### config.mk
export PLATFORM = ihp-sg13g2
export DESIGN_NAME = icache_fetch_server
export DESIGN_NICKNAME = d
export VERILOG_FILES = /design/src/rtl/icache_fetch_server.sv
export SDC_FILE = /design/constraint.sdc
export NUM_CORES = 1
export LEC_CHECK = 0
export BUFFER_PORTS_ARGS = -buffer_cell sg13g2_buf_2
export CAP_MARGIN = 20
export CORE_ASPECT_RATIO = 1.2
export CORE_UTILIZATION = 46
export DETAILED_ROUTE_END_ITERATION = 10
export PLACE_DENSITY_LB_ADDON = 0.08
export SLEW_MARGIN = 10
export SYNTH_ARGS = -nofsm -noshare
export SYNTH_HDL_FRONTEND = slang
export SYNTH_SLANG_ARGS = --single-unit
### constraint.sdc
create_clock -name CLK -period 1.3 [get_ports CLK]
set_clock_uncertainty 0.1 [all_clocks]
set_input_delay 0.13 -clock CLK [delete_from_list [all_inputs] [get_ports CLK]]
set_output_delay 0.13 -clock CLK [all_outputs]
set_load 0.02 [all_outputs]
### src/rtl/icache_fetch_server.sv
// icache fill responder: round-robin arbitration of per-core fetches
// onto one shared RAM read port, yielding new grants to dcache traffic.

package icache_fetch_pkg;
  typedef enum logic [1:0] {
    RS_FREE   = 2'd0,
    RS_BUSY   = 2'd1,
    RS_ACCESS = 2'd2,
    RS_ERROR  = 2'd3
  } ramstate_t;

  typedef enum logic {
    S_IDLE  = 1'b0,
    S_FETCH = 1'b1
  } fsm_t;
endpackage

module icache_fetch_server
  import icache_fetch_pkg::*;
#(
  parameter int CPUS     = 2,
  parameter int WORD_W   = 32,
  parameter int MAX_WAIT = 255
) (
  input  logic                   CLK,
  input  logic                   nRST,
  input  logic [CPUS-1:0]        iREN,
  input  logic [CPUS*WORD_W-1:0] iaddr,
  output logic [CPUS-1:0]        iwait,
  output logic [CPUS*WORD_W-1:0] iload,
  input  logic                   dbusy,
  output logic                   ramREN,
  output logic [WORD_W-1:0]      ramaddr,
  input  logic [WORD_W-1:0]      ramload,
  input  logic [1:0]             ramstate,
  output logic                   fetch_err
);

  localparam int PTR_W = (CPUS > 1) ? $clog2(CPUS) : 1;
  localparam logic [7:0] WAIT_LAST = 8'(MAX_WAIT - 1);

  fsm_t             state, state_n;
  logic [PTR_W-1:0] rr_ptr, rr_ptr_n;
  logic [PTR_W-1:0] grant, grant_n;
  logic [PTR_W-1:0] pick, cand, rr_adv;
  logic [WORD_W-1:0] addr_q, addr_n;
  logic [7:0]       wait_cnt, wait_cnt_n;
  logic             err_n;
  logic             hit;
  logic             acc, drop, tmo;
  logic [WORD_W-1:0] addr_arr [CPUS];
  ramstate_t        rs;

  assign rs = ramstate_t'(ramstate);

  always_comb begin
    for (int k = 0; k < CPUS; k++) begin
      addr_arr[k] = iaddr[k*WORD_W +: WORD_W];
    end
  end

  // first requester at or after rr_ptr, wrapping
  always_comb begin
    hit  = 1'b0;
    pick = '0;
    cand = '0;
    for (int k = 0; k < CPUS; k++) begin
      cand = PTR_W'((int'(rr_ptr) + k) % CPUS);
      if (!hit && iREN[cand]) begin
        hit  = 1'b1;
        pick = cand;
      end
    end
  end

  assign rr_adv = (grant == PTR_W'(CPUS - 1)) ? '0 : grant + 1'b1;

  // ACCESS outranks error/abandon, which outrank the timeout
  assign acc  = (state == S_FETCH) && (rs == RS_ACCESS);
  assign drop = (state == S_FETCH) && !acc &&
                ((rs == RS_ERROR) || !iREN[grant]);
  assign tmo  = (state == S_FETCH) && !acc && !drop &&
                (wait_cnt == WAIT_LAST);

  always_comb begin
    state_n    = state;
    rr_ptr_n   = rr_ptr;
    grant_n    = grant;
    addr_n     = addr_q;
    wait_cnt_n = wait_cnt;
    err_n      = fetch_err;
    unique case (state)
      S_IDLE: begin
        if (!dbusy && hit) begin
          grant_n    = pick;
          addr_n     = addr_arr[pick];
          wait_cnt_n = '0;
          state_n    = S_FETCH;
        end
      end
      S_FETCH: begin
        unique case (1'b1)
          acc: begin
            rr_ptr_n = rr_adv;
            state_n  = S_IDLE;
          end
          drop: begin
            state_n = S_IDLE;
          end
          tmo: begin
            wait_cnt_n = wait_cnt + 8'd1;
            err_n      = 1'b1;
            state_n    = S_IDLE;
          end
          default: begin
            wait_cnt_n = wait_cnt + 8'd1;
          end
        endcase
      end
    endcase
  end

  always_comb begin
    ramREN  = (state == S_FETCH);
    ramaddr = (state == S_FETCH) ? addr_q : '0;
    for (int k = 0; k < CPUS; k++) begin
      iwait[k] = !(acc && (grant == PTR_W'(k)));
      iload[k*WORD_W +: WORD_W] =
        (acc && (grant == PTR_W'(k))) ? ramload : '0;
    end
  end

  always_ff @(posedge CLK) begin
    if (!nRST) begin
      state     <= S_IDLE;
      rr_ptr    <= '0;
      grant     <= '0;
      addr_q    <= '0;
      wait_cnt  <= '0;
      fetch_err <= 1'b0;
    end else begin
      state     <= state_n;
      rr_ptr    <= rr_ptr_n;
      grant     <= grant_n;
      addr_q    <= addr_n;
      wait_cnt  <= wait_cnt_n;
      fetch_err <= err_n;
    end
  end

  a_one_resp: assert property (
    @(posedge CLK) disable iff (!nRST) $onehot0(~iwait));

  a_idle_quiet: assert property (
    @(posedge CLK) disable iff (!nRST)
    (state == S_IDLE) |-> (!ramREN && (&iwait)));

  a_load_zero: assert property (
    @(posedge CLK) disable iff (!nRST)
    (&iwait) |-> (iload == '0));

endmodule

==> results of run 1 <==
## metal layers
metal	wire (µm)	global-route usage [%]	part of all wire [%]
Metal2	9750	28.0	49
Metal3	8760	17.6	44
Metal4	1330	0.0226	6.7
Metal5	33	0.0889	0.17
## layout make-up
class,count,area (µm²)
clock inverter,4,21.8
fill,401,2020
multi-input combinational,277,2730
inverter,6,34.5
clock buffer,9,131
timing repair buffer,275,3690
sequential,44,2160
tie,44,319
## worst min-delay path, cell delays in order
cell     delay (ns)
buf_2          0.06
o21ai_1        0.09
a21oi_1        0.06
## cells by family (layout without fill, tap and decap cells)
family / after synthesis / count (layout) / synth area share (%)
compound gates: 138 / 138 / 25.6
xor+xnor: 3 / 3 / 0.816
buf+inv: 40 / 294 / 8.91
flops: 44 / 44 / 40.4
mux: 3 / 3 / 1.02
other cells: 1 / 44 / 0.136
simple gates: 133 / 133 / 23.1
## power by group
group	switching, µW	internal [µW]
clock network	314	264
registers	32.2	1930
logic	276	266
total	622	2460
## stage by stage
stage / hold WS (ns) / total power [µW] / TNS, ns / instance area (µm²) / worst slack (ns)
detailed placement: 0.187 / 2440 / 0 / 7560 / 0.0640
CTS: 0.0117 / 3040 / -1.22 / 8470 / -0.0398
global placement: 0.175 / 2430 / 0 / 7550 / 0.170
global route: 0.00285 / 3210 / -9.34 / 9080 / -0.184
finish: 0.0308 / 3080 / -4.22 / 9080 / -0.118
floorplan: 0.176 / 2230 / 0 / 5650 / 0.146
## cell usage in the layout, fill, tap and decap left out, types with 9 or more instances in the layout
master,Yosys,final
buf_2,5,153
tiehi,1,44
buf_4,1,14
o21ai_1,69,69
dfrbpq_1,44,43
a21o_1,32,32
buf_1,17,39
and2_2,0,18
inv_1,6,9
a21oi_1,37,37
buf_8,11,72
and2_1,98,80
## worst paths after layout
check	start	end	slack (ns)	cells past startpoint
max reg2reg	ramREN	wait_cnt[4]	-0.09	7
min reg2reg	fetch_err	fetch_err	0.21	2
max	ramREN	iload[16]	-0.12	7
min	iaddr[41]	addr_q[9]	0.03	3
## what timing repair did
action	in CTS	in global routing
setup endpoints to repair	78	80
hold buffers	1	0
cloned	0	0
hold endpoints to repair	1	0
resized for setup	62	64
pin swaps	40	26
setup buffers	4	6
## sequential cells by signal, summed over array words and instances, names as in the netlist
register   count
addr_q        32
wait_cnt       8
fetch_err      1
grant          1
ramREN         1
rr_ptr         1
==> results.cfg, run 1 <==
[outcome]
status = complete, but fails checks
violations_in_the_final_reports = negative setup slack

[critical_path]
crit_fanout = 6
startpoint_types = register
cp.buffers_inverters = 4
worstSetupPathType = reg -> out
cpMaxStageDelayCell = dfrbpq_2
worst_ep_arrival_time_ns = 1.19
worst_setup_path_end_kind = output port
cell_type_group_with_the_largest_total_delay_on_the_critical_path = buffers and inverters
crit_path_cell_trace = nand3b_1 > buf_2 > nor2_2 > buf_8 > buf_8 > and2_1 > buf_8
crit_path_max_incr_delay_ns = 0.20
worstPathRequired_ns = 1.07
path_common_cell = buf_8

[routing]
dr.pass1.iters = 5
post_dr_wirelength_cell_um = 30.2
total_via_count_after_detailed_routing = 3792
dr.first_iter.drc_count = 337
postRouteAntennaNets = 0
drt-vias-per-instance = 5.75
totalWireLength_um = 19900
post-route-drc-count = 0

[timing]
hold_viol_final = 0
finalCriticalPeriod_ns = 1.42
maxSlewHeadroom_pct = 89.0
drv_fanout = 0
achievable-frequency_mhz = 705
post-route-worst-setup-slack_ns = -0.118
worst_slew_pin_slew_ns = 0.276
timing.final.max_slew_violations = 0
final_clock_period_utilization_by_the_worst_path_pct = 109
rsz0062_at_grt = true
finalSetupViolCount = 67

[synth]
post_synth_inst_count = 362
netlist_area_um2 = 5340
yosysTopAreaCell = dfrbpq_1
synth-seq-cells = 44
synth_area_per_cell_um2 = 14.7
post-synth-top-count-cell = and2_1
count_of_synthesis_stage_warnings_from_yosys = 1
commonest_cells_post_synth = and2_1 (98), o21ai_1 (69), dfrbpq_1 (44)
yosysSeqAreaShare_pct = 40.4
synth_top_area_share_pct = 40.4
synth.distinct_cells = 28
yosys-top-cells-area = dfrbpq_1 (40%), and2_1 (17%), o21ai_1 (12%)
yosys_most_used_dff = dfrbpq_1

[die]
nWellTaps = 0
die_y_um = 153
core_area_um2 = 11100
rows = 30
die-area_um2 = 20400
floorplan.initialDensity_pct = 48.1
design.portCount = 203
die_width_um = 133

[final_layout]
nets = 760
layout-drive-gt1-share_pct = 41.0
postLayoutCoreUtil_pct = 81.8
area_growth_syn_to_layout_pct = 70.1
final-instance-count-excl-fill = 659
antenna_cells = 0

[cts]
total_clock_buffers_created_by_cts = 9
worst_skew_pair.late_latency_ns = 0.23
cts-root-to-sink-buffers = 2
clkSlewWorstSetupHoldPaths_ns = 0.05
cts_h_tree_depth = 3
cts_sinks = 44
root_buffer = buf_4
tritoncts = done

[global_routing]
grt_pass1_wl_um = 25300
first_global_vias = 3580
globalRoute.totalOverflow = 0
grt_antenna_before_repair = 0
largest_net_degree_at_the_start_of_global_routing = 9
globalRouteTotalUtil_pct = 11.1

[placed_design]
portBuffers = 202
place_hpwl_um = 12800
post-place-cells = 635
place_congestion = 0.529

[worst_hold_path]
hold_path_class = in -> reg

[flow_run]
max-cap-violations = 0

[power]
vdd.ir_drop.worst_mv = 4.66
power_leakage_uw = 0.240
p_per_area_nw_per_um2 = 340
Power figures use the tool's default switching activity.
==> run 2: changes to the inputs <==
--- a/config.mk
+++ b/config.mk
@@ -8,9 +8,10 @@
 export BUFFER_PORTS_ARGS = -buffer_cell sg13g2_buf_2
 export CAP_MARGIN = 20
 export CORE_ASPECT_RATIO = 1.2
-export CORE_UTILIZATION = 46
+export CORE_UTILIZATION = 41
 export DETAILED_ROUTE_END_ITERATION = 10
 export PLACE_DENSITY_LB_ADDON = 0.08
+export REMOVE_ABC_BUFFERS = 1
 export SLEW_MARGIN = 10
 export SYNTH_ARGS = -nofsm -noshare
 export SYNTH_HDL_FRONTEND = slang
==> constraint.sdc (replaced) <==
create_clock -name CLK -period 1.1 [get_ports CLK]
set_clock_uncertainty 0.1 [all_clocks]
set_input_delay 0.11 -clock CLK [delete_from_list [all_inputs] [get_ports CLK]]
set_output_delay 0.11 -clock CLK [all_outputs]
set_load 0.02 [all_outputs]
==> run 2 against run 1 <==
  * The run still ends with negative setup slack unresolved
  * Die area increased by 9.1%
  * Critical path depth is the same
  * Sequential power increased by 18%
  * Worst setup slack got worse by 0.17 ns
  * Global-route usage decreased by 1.0 points
  * Count of clock-buffer cells in the layout unchanged
  * Sequential share of layout area shrank 2.5 points
  * Worst hold slack lost 0.019 ns
  * Non-clock buffer count rose by 8
  * Critical endpoint is now iload[30]
  * Largest power group unchanged
==> results.cfg, run 2 (same netlist as run 1, synthesis figures left out) <==
[global_routing]
first_global_vias = 3502
globalRoute.totalOverflow = 0
grt_pass1_wl_um = 25100
largest_net_degree_at_the_start_of_global_routing = 9
globalRouteTotalUtil_pct = 10.1
grt_antenna_before_repair = 0

[final_layout]
area_growth_syn_to_layout_pct = 89.7
nets = 768
layout.cells.most_common_list = buf_2 (134), buf_8 (105), and2_1 (85)
layout-drive-gt1-share_pct = 43.6
largest-register = addr_q
largest_reg_flops = 32
finish.instance_area_um2 = 10100
antenna_cells = 0
biggestRegsByFlops = addr_q: 32 flops, wait_cnt: 8 flops
postLayoutCoreUtil_pct = 80.7
final-instance-count-excl-fill = 667
final_common_cell = buf_2

[power]
p_comb_share_pct = 21.6
clock_power_share_pct = 18.4
vdd.ir_drop.worst_mv = 8.42
switchingPower_uw = 797
proportion_of_total_power_due_to_net_switching_pct = 20.6
p_per_area_nw_per_um2 = 382
power_leakage_uw = 0.302
p_int_uw = 3070
p_seq_share_pct = 60.0

[timing]
drv_fanout = 0
hold_viol_final = 0
finalCriticalPeriod_ns = 1.39
final_clock_period_utilization_by_the_worst_path_pct = 127
maxSlewHeadroom_pct = 93.5
achievable-frequency_mhz = 718
hold_ws_ns = 0.0121
post-route-worst-setup-slack_ns = -0.293
timing.final.max_slew_violations = 0
fin_setup_tns_ns = -22.00
rsz0062_at_grt = true
worst_slew_pin_slew_ns = 0.164
finalSetupViolCount = 140

[critical_path]
worst_ep_arrival_time_ns = 1.18
r2r_setup_slack_ns = -0.18
cp.buffers_inverters = 4
r2r-end = addr_q[17]
cell_type_group_with_the_largest_total_delay_on_the_critical_path = buffers and inverters
worstPathRequired_ns = 0.89
crit-reg2reg-launch = ramREN
crit_path_max_incr_delay_ns = 0.20
crit_path_cell_trace = nand3b_1 > buf_2 > nor2_2 > buf_8 > buf_8 > and2_1 > buf_8
path_common_cell = buf_8
worst_setup_path_end_kind = output port
r2r_cells = 9
startpoint = ramREN
startpoint_types = register
cpMaxStageDelayCell = dfrbpq_2
crit_fanout = 8
worstSetupPathType = reg -> out

[routing]
drt-vias-per-instance = 5.77
dr.pass1.iters = 4
post-route-drc-count = 0
dr.first_iter.drc_count = 288
totalWireLength_um = 20800
post_dr_wirelength_cell_um = 31.2
total_via_count_after_detailed_routing = 3850
postRouteAntennaNets = 0

[die]
floorplan.initialDensity_pct = 42.6
die_width_um = 139
die_y_um = 160
core_area_um2 = 12500
design.portCount = 203
rows = 32
die-area_um2 = 22300
nWellTaps = 0

[outcome]
violations_in_the_final_reports = negative setup slack
status = complete, but fails checks

[placed_design]
place_congestion = 0.605
detailed_place.area_um2 = 7730
post-place-cells = 630
place_hpwl_um = 13100
portBuffers = 202

[cts]
cts_h_tree_depth = 3
cts-root-to-sink-buffers = 2
worst_skew_pair.late_latency_ns = 0.23
total_clock_buffers_created_by_cts = 9
cts_sinks = 44
root_buffer = buf_4
clkSlewWorstSetupHoldPaths_ns = 0.05
tritoncts = done

[worst_hold_path]
timing.hold.worst_path_depth = 3
worst_hold_startpoint = iaddr[32]
hold_path_class = in -> reg
hold_path_end = addr_q[0]

[flow_run]
max-cap-violations = 0
[run 2: changes by cell type in the layout (fill, tap and decap cells not counted), sizes merged]
cell,previous run,this run
dlygate4sd3,1,5
buf,283,287
[run 2: worst max path at each step]
stage                       endpoint  cells past startpoint
final                      iload[30]                      7
after global placement    addr_q[27]                      5
after CTS                   iload[6]                      5
after detailed placement    iload[6]                      6
after floorplan                grant                      4
after global routing       iload[28]                      7
[run 2: stage by stage]
| step | setup WS, ns | power (µW) |
|---|---|---|
| 3_5_place_dp | -0.0244 | 2920 |
| 2_1_floorplan | -0.730 | 2570 |
| 6_report | -0.293 | 3860 |
| 3_3_place_gp | -0.00597 | 2910 |
| 5_1_grt | -0.355 | 4010 |
| 4_1_cts | -0.233 | 3760 |
[run 2: layout make-up]
type	instances	area, µm²
Tie cell	44	319
Multi-Input combinational cell	277	2730
Inverter	6	47.2
Sequential cell	44	2160
Timing Repair Buffer	283	4720
Clock buffer	9	131
Clock inverter	4	21.8
Fill cell	437	2410
[run 2: routing by layer]
layer   track usage (%)  up-vias  part of all wire (%)  wire [µm]
Metal4            0.249        0                   7.2       1510
Metal5                0        -                     0          0
Metal1                -     1823                     -          -
Metal2             26.9     1837                    57      11800
Metal3             14.8      190                    36       7490
[run 2: tightest hold or removal path: cells and delay by family]
kind | cells | cell delay, ns
buffers and inverters | 1 | 0.06
AO/OA/AOI/OAI | 2 | 0.15
[run 2: power by group through the flow]
stage	combinational [µW]	sequential (µW)	clock, µW
final	835	2320	711
after CTS	736	2310	709
after global routing	891	2320	794
after detailed placement	577	2340	0
after floorplan	232	2340	0
after global placement	566	2340	0
[run 2: what timing repair did]
item | CTS | global route
setup buffers | 16 | 3
endpoints found under the hold margin | 2 | 3
hold buffers | 2 | 3
pin swaps | 41 | 37
resized for setup | 93 | 72
setup endpoints to repair | 122 | 141
==> run 3: changes to the inputs <==
--- a/config.mk
+++ b/config.mk
@@ -8,10 +8,10 @@
 export BUFFER_PORTS_ARGS = -buffer_cell sg13g2_buf_2
 export CAP_MARGIN = 20
 export CORE_ASPECT_RATIO = 1.2
+export CORE_MARGIN = 18
 export CORE_UTILIZATION = 41
 export DETAILED_ROUTE_END_ITERATION = 10
 export PLACE_DENSITY_LB_ADDON = 0.08
-export REMOVE_ABC_BUFFERS = 1
 export SLEW_MARGIN = 10
 export SYNTH_ARGS = -nofsm -noshare
 export SYNTH_HDL_FRONTEND = slang
==> run 3 against run 2 <==
  * The flow still finishes with violations (negative setup slack)
  * Global-route usage up 0.50 points
  * Combinational power shrank 2.9%
  * Critical path depth grew 3
  * Worst hold slack gained 0.0022 ns
  * Clock power is 2% higher
  * Worst setup slack gained 0.096 ns
  * Cell count grew 4.5%
  * Largest power group unchanged
  * Die area rose by 1.3%
  * Power is 0.24% lower
  * Utilization increased by 0.41 points
  * Largest cell class unchanged
==> results.cfg, run 3 (same netlist as run 1, synthesis figures left out) <==
[outcome]
status = complete, but fails checks
violations_in_the_final_reports = negative setup slack

[final_layout]
area_growth_syn_to_layout_pct = 90.7
largest_reg_flops = 32
final_common_cell = buf_2
largest-register = addr_q
layout.cells.most_common_list = buf_2 (139), buf_8 (106), and2_1 (72)
finish.instance_area_um2 = 10200
antenna_cells = 0
layout-drive-gt1-share_pct = 43.3
nets = 795
biggestRegsByFlops = addr_q: 32 flops, wait_cnt: 8 flops
layout.filler_cells = 483

[global_routing]
largest_net_degree_at_the_start_of_global_routing = 9
grt_antenna_before_repair = 0
grt_pass1_wl_um = 26400
globalRoute.totalOverflow = 0
globalRouteTotalUtil_pct = 10.6
first_global_vias = 3556

[routing]
post_dr_wirelength_cell_um = 27.8
postRouteAntennaNets = 0
wl_metal2_um = 9880
metal4_length_um = 895
uppermost_layer_routed = Metal5
totalWireLength_um = 19400
post-route-drc-count = 0
routed-wl-metal3_um = 8560
dr.pass1.iters = 4
drt-vias-per-instance = 5.25
total_via_count_after_detailed_routing = 3658
dr.first_iter.drc_count = 231

[die]
design.portCount = 203
core_area_um2 = 12500
nWellTaps = 0
die_width_um = 140
die-area_um2 = 22600
rows = 32
die_y_um = 161
floorplan.initialDensity_pct = 42.6

[critical_path]
crit-reg2reg-launch = ramREN
startpoint_types = register
crit_fanout = 8
startpoint = ramREN
worstPathRequired_ns = 1.10
worstSetupPathType = reg -> reg
worst_setup_path_end_kind = register
worst_ep_arrival_time_ns = 1.30

[flow_run]
max-cap-violations = 0

[timing]
hold_viol_final = 0
post-route-worst-setup-slack_ns = -0.197
timing.final.max_slew_violations = 0
finalCriticalPeriod_ns = 1.30
worst_slew_pin_slew_ns = 0.177
final_clock_period_utilization_by_the_worst_path_pct = 118
maxSlewHeadroom_pct = 92.9
finalSetupViolCount = 135
hold_ws_ns = 0.0142
achievable-frequency_mhz = 771
rsz0062_at_grt = true
drv_fanout = 0

[placed_design]
portBuffers = 202
detailed_place.area_um2 = 7740
place_congestion = 0.538
place_hpwl_um = 13300

[cts]
cts_h_tree_depth = 3
tritoncts = done
clkSlewWorstSetupHoldPaths_ns = 0.05
cts-root-to-sink-buffers = 2
total_clock_buffers_created_by_cts = 9
root_buffer = buf_4
cts_sinks = 44
worst_skew_pair.late_latency_ns = 0.23

[worst_hold_path]
worst_hold_startpoint = iaddr[63]
hold_path_class = in -> reg

[power]
vdd.ir_drop.worst_mv = 4.34
p_per_area_nw_per_um2 = 379
power_leakage_uw = 0.285
run 3: cell count changes in the layout (fill, tap and decap cells not counted), moves of 2 or more:
cell | previous run | this run
dlygate4sd3_1 | 5 | 15
a21oi_1 | 37 | 35
buf_16 | 17 | 9
buf_1 | 20 | 42
nor2_1 | 6 | 8
and2_1 | 85 | 72
a21oi_2 | 0 | 2
and2_2 | 13 | 26
nor2_2 | 5 | 3
buf_2 | 134 | 139
run 3: worst paths after layout:
check | slack (ns) | depth (start not counted) | to
worst min register to register | 0.21 | 2 | fetch_err
worst max register to register | -0.20 | 10 | addr_q[5]
worst min-delay path | 0.01 | 3 | addr_q[31]
worst max-delay path | -0.20 | 10 | addr_q[5]
run 3: metal layers:
metal,track usage [%],vias up
Metal2,27.3,1664
Metal1,-,1882
Metal3,16.0,110
Metal5,0,-
Metal4,0.617,2
run 3: power breakdown:
| part | internal [µW] | switching [µW] |
|---|---|---|
| registers | 2280 | 34.9 |
| clock network | 343 | 384 |
| logic | 465 | 345 |
run 3: cell type report:
type                            instances  area, µm²  share of cell area (%)
Clock inverter                          4       21.8                   0.214
Clock buffer                           12        152                    1.50
Timing Repair Buffer                  310       4730                    46.4
Tie cell                               44        319                    3.14
Sequential cell                        44       2160                    21.2
Multi-Input combinational cell        277       2760                    27.1
Inverter                                6       38.1                   0.374
run 3: stage by stage:
step	setup TNS (ns)	util, %	std cells	setup WS [ns]	total power, µW
2_1_floorplan	0	-	405	0.0133	2640
3_3_place_gp	-0.104	61.6	645	-0.0242	2900
3_5_place_dp	-0.977	61.7	646	-0.0741	2910
4_1_cts	-12.22	75.0	683	-0.187	3770
5_1_grt	-27.78	81.1	697	-0.285	4020
6_report	-17.09	81.1	697	-0.197	3850
run 3: critical path, cell delays in order (launching register included):
cell      delay, ns
dfrbpq_2       0.19
buf_1          0.07
buf_2          0.08
buf_8          0.07
or2_1          0.14
nor2_2         0.11
buf_8          0.12
buf_8          0.08
buf_16         0.07
o21ai_1        0.06
a21oi_1        0.08
run 3: what timing repair did:
action	CTS	global route
pin swaps	62	21
resized for setup	110	75
hold buffers	11	4
endpoints found under the setup margin	101	131
hold endpoints to repair	13	4
setup buffers	10	12
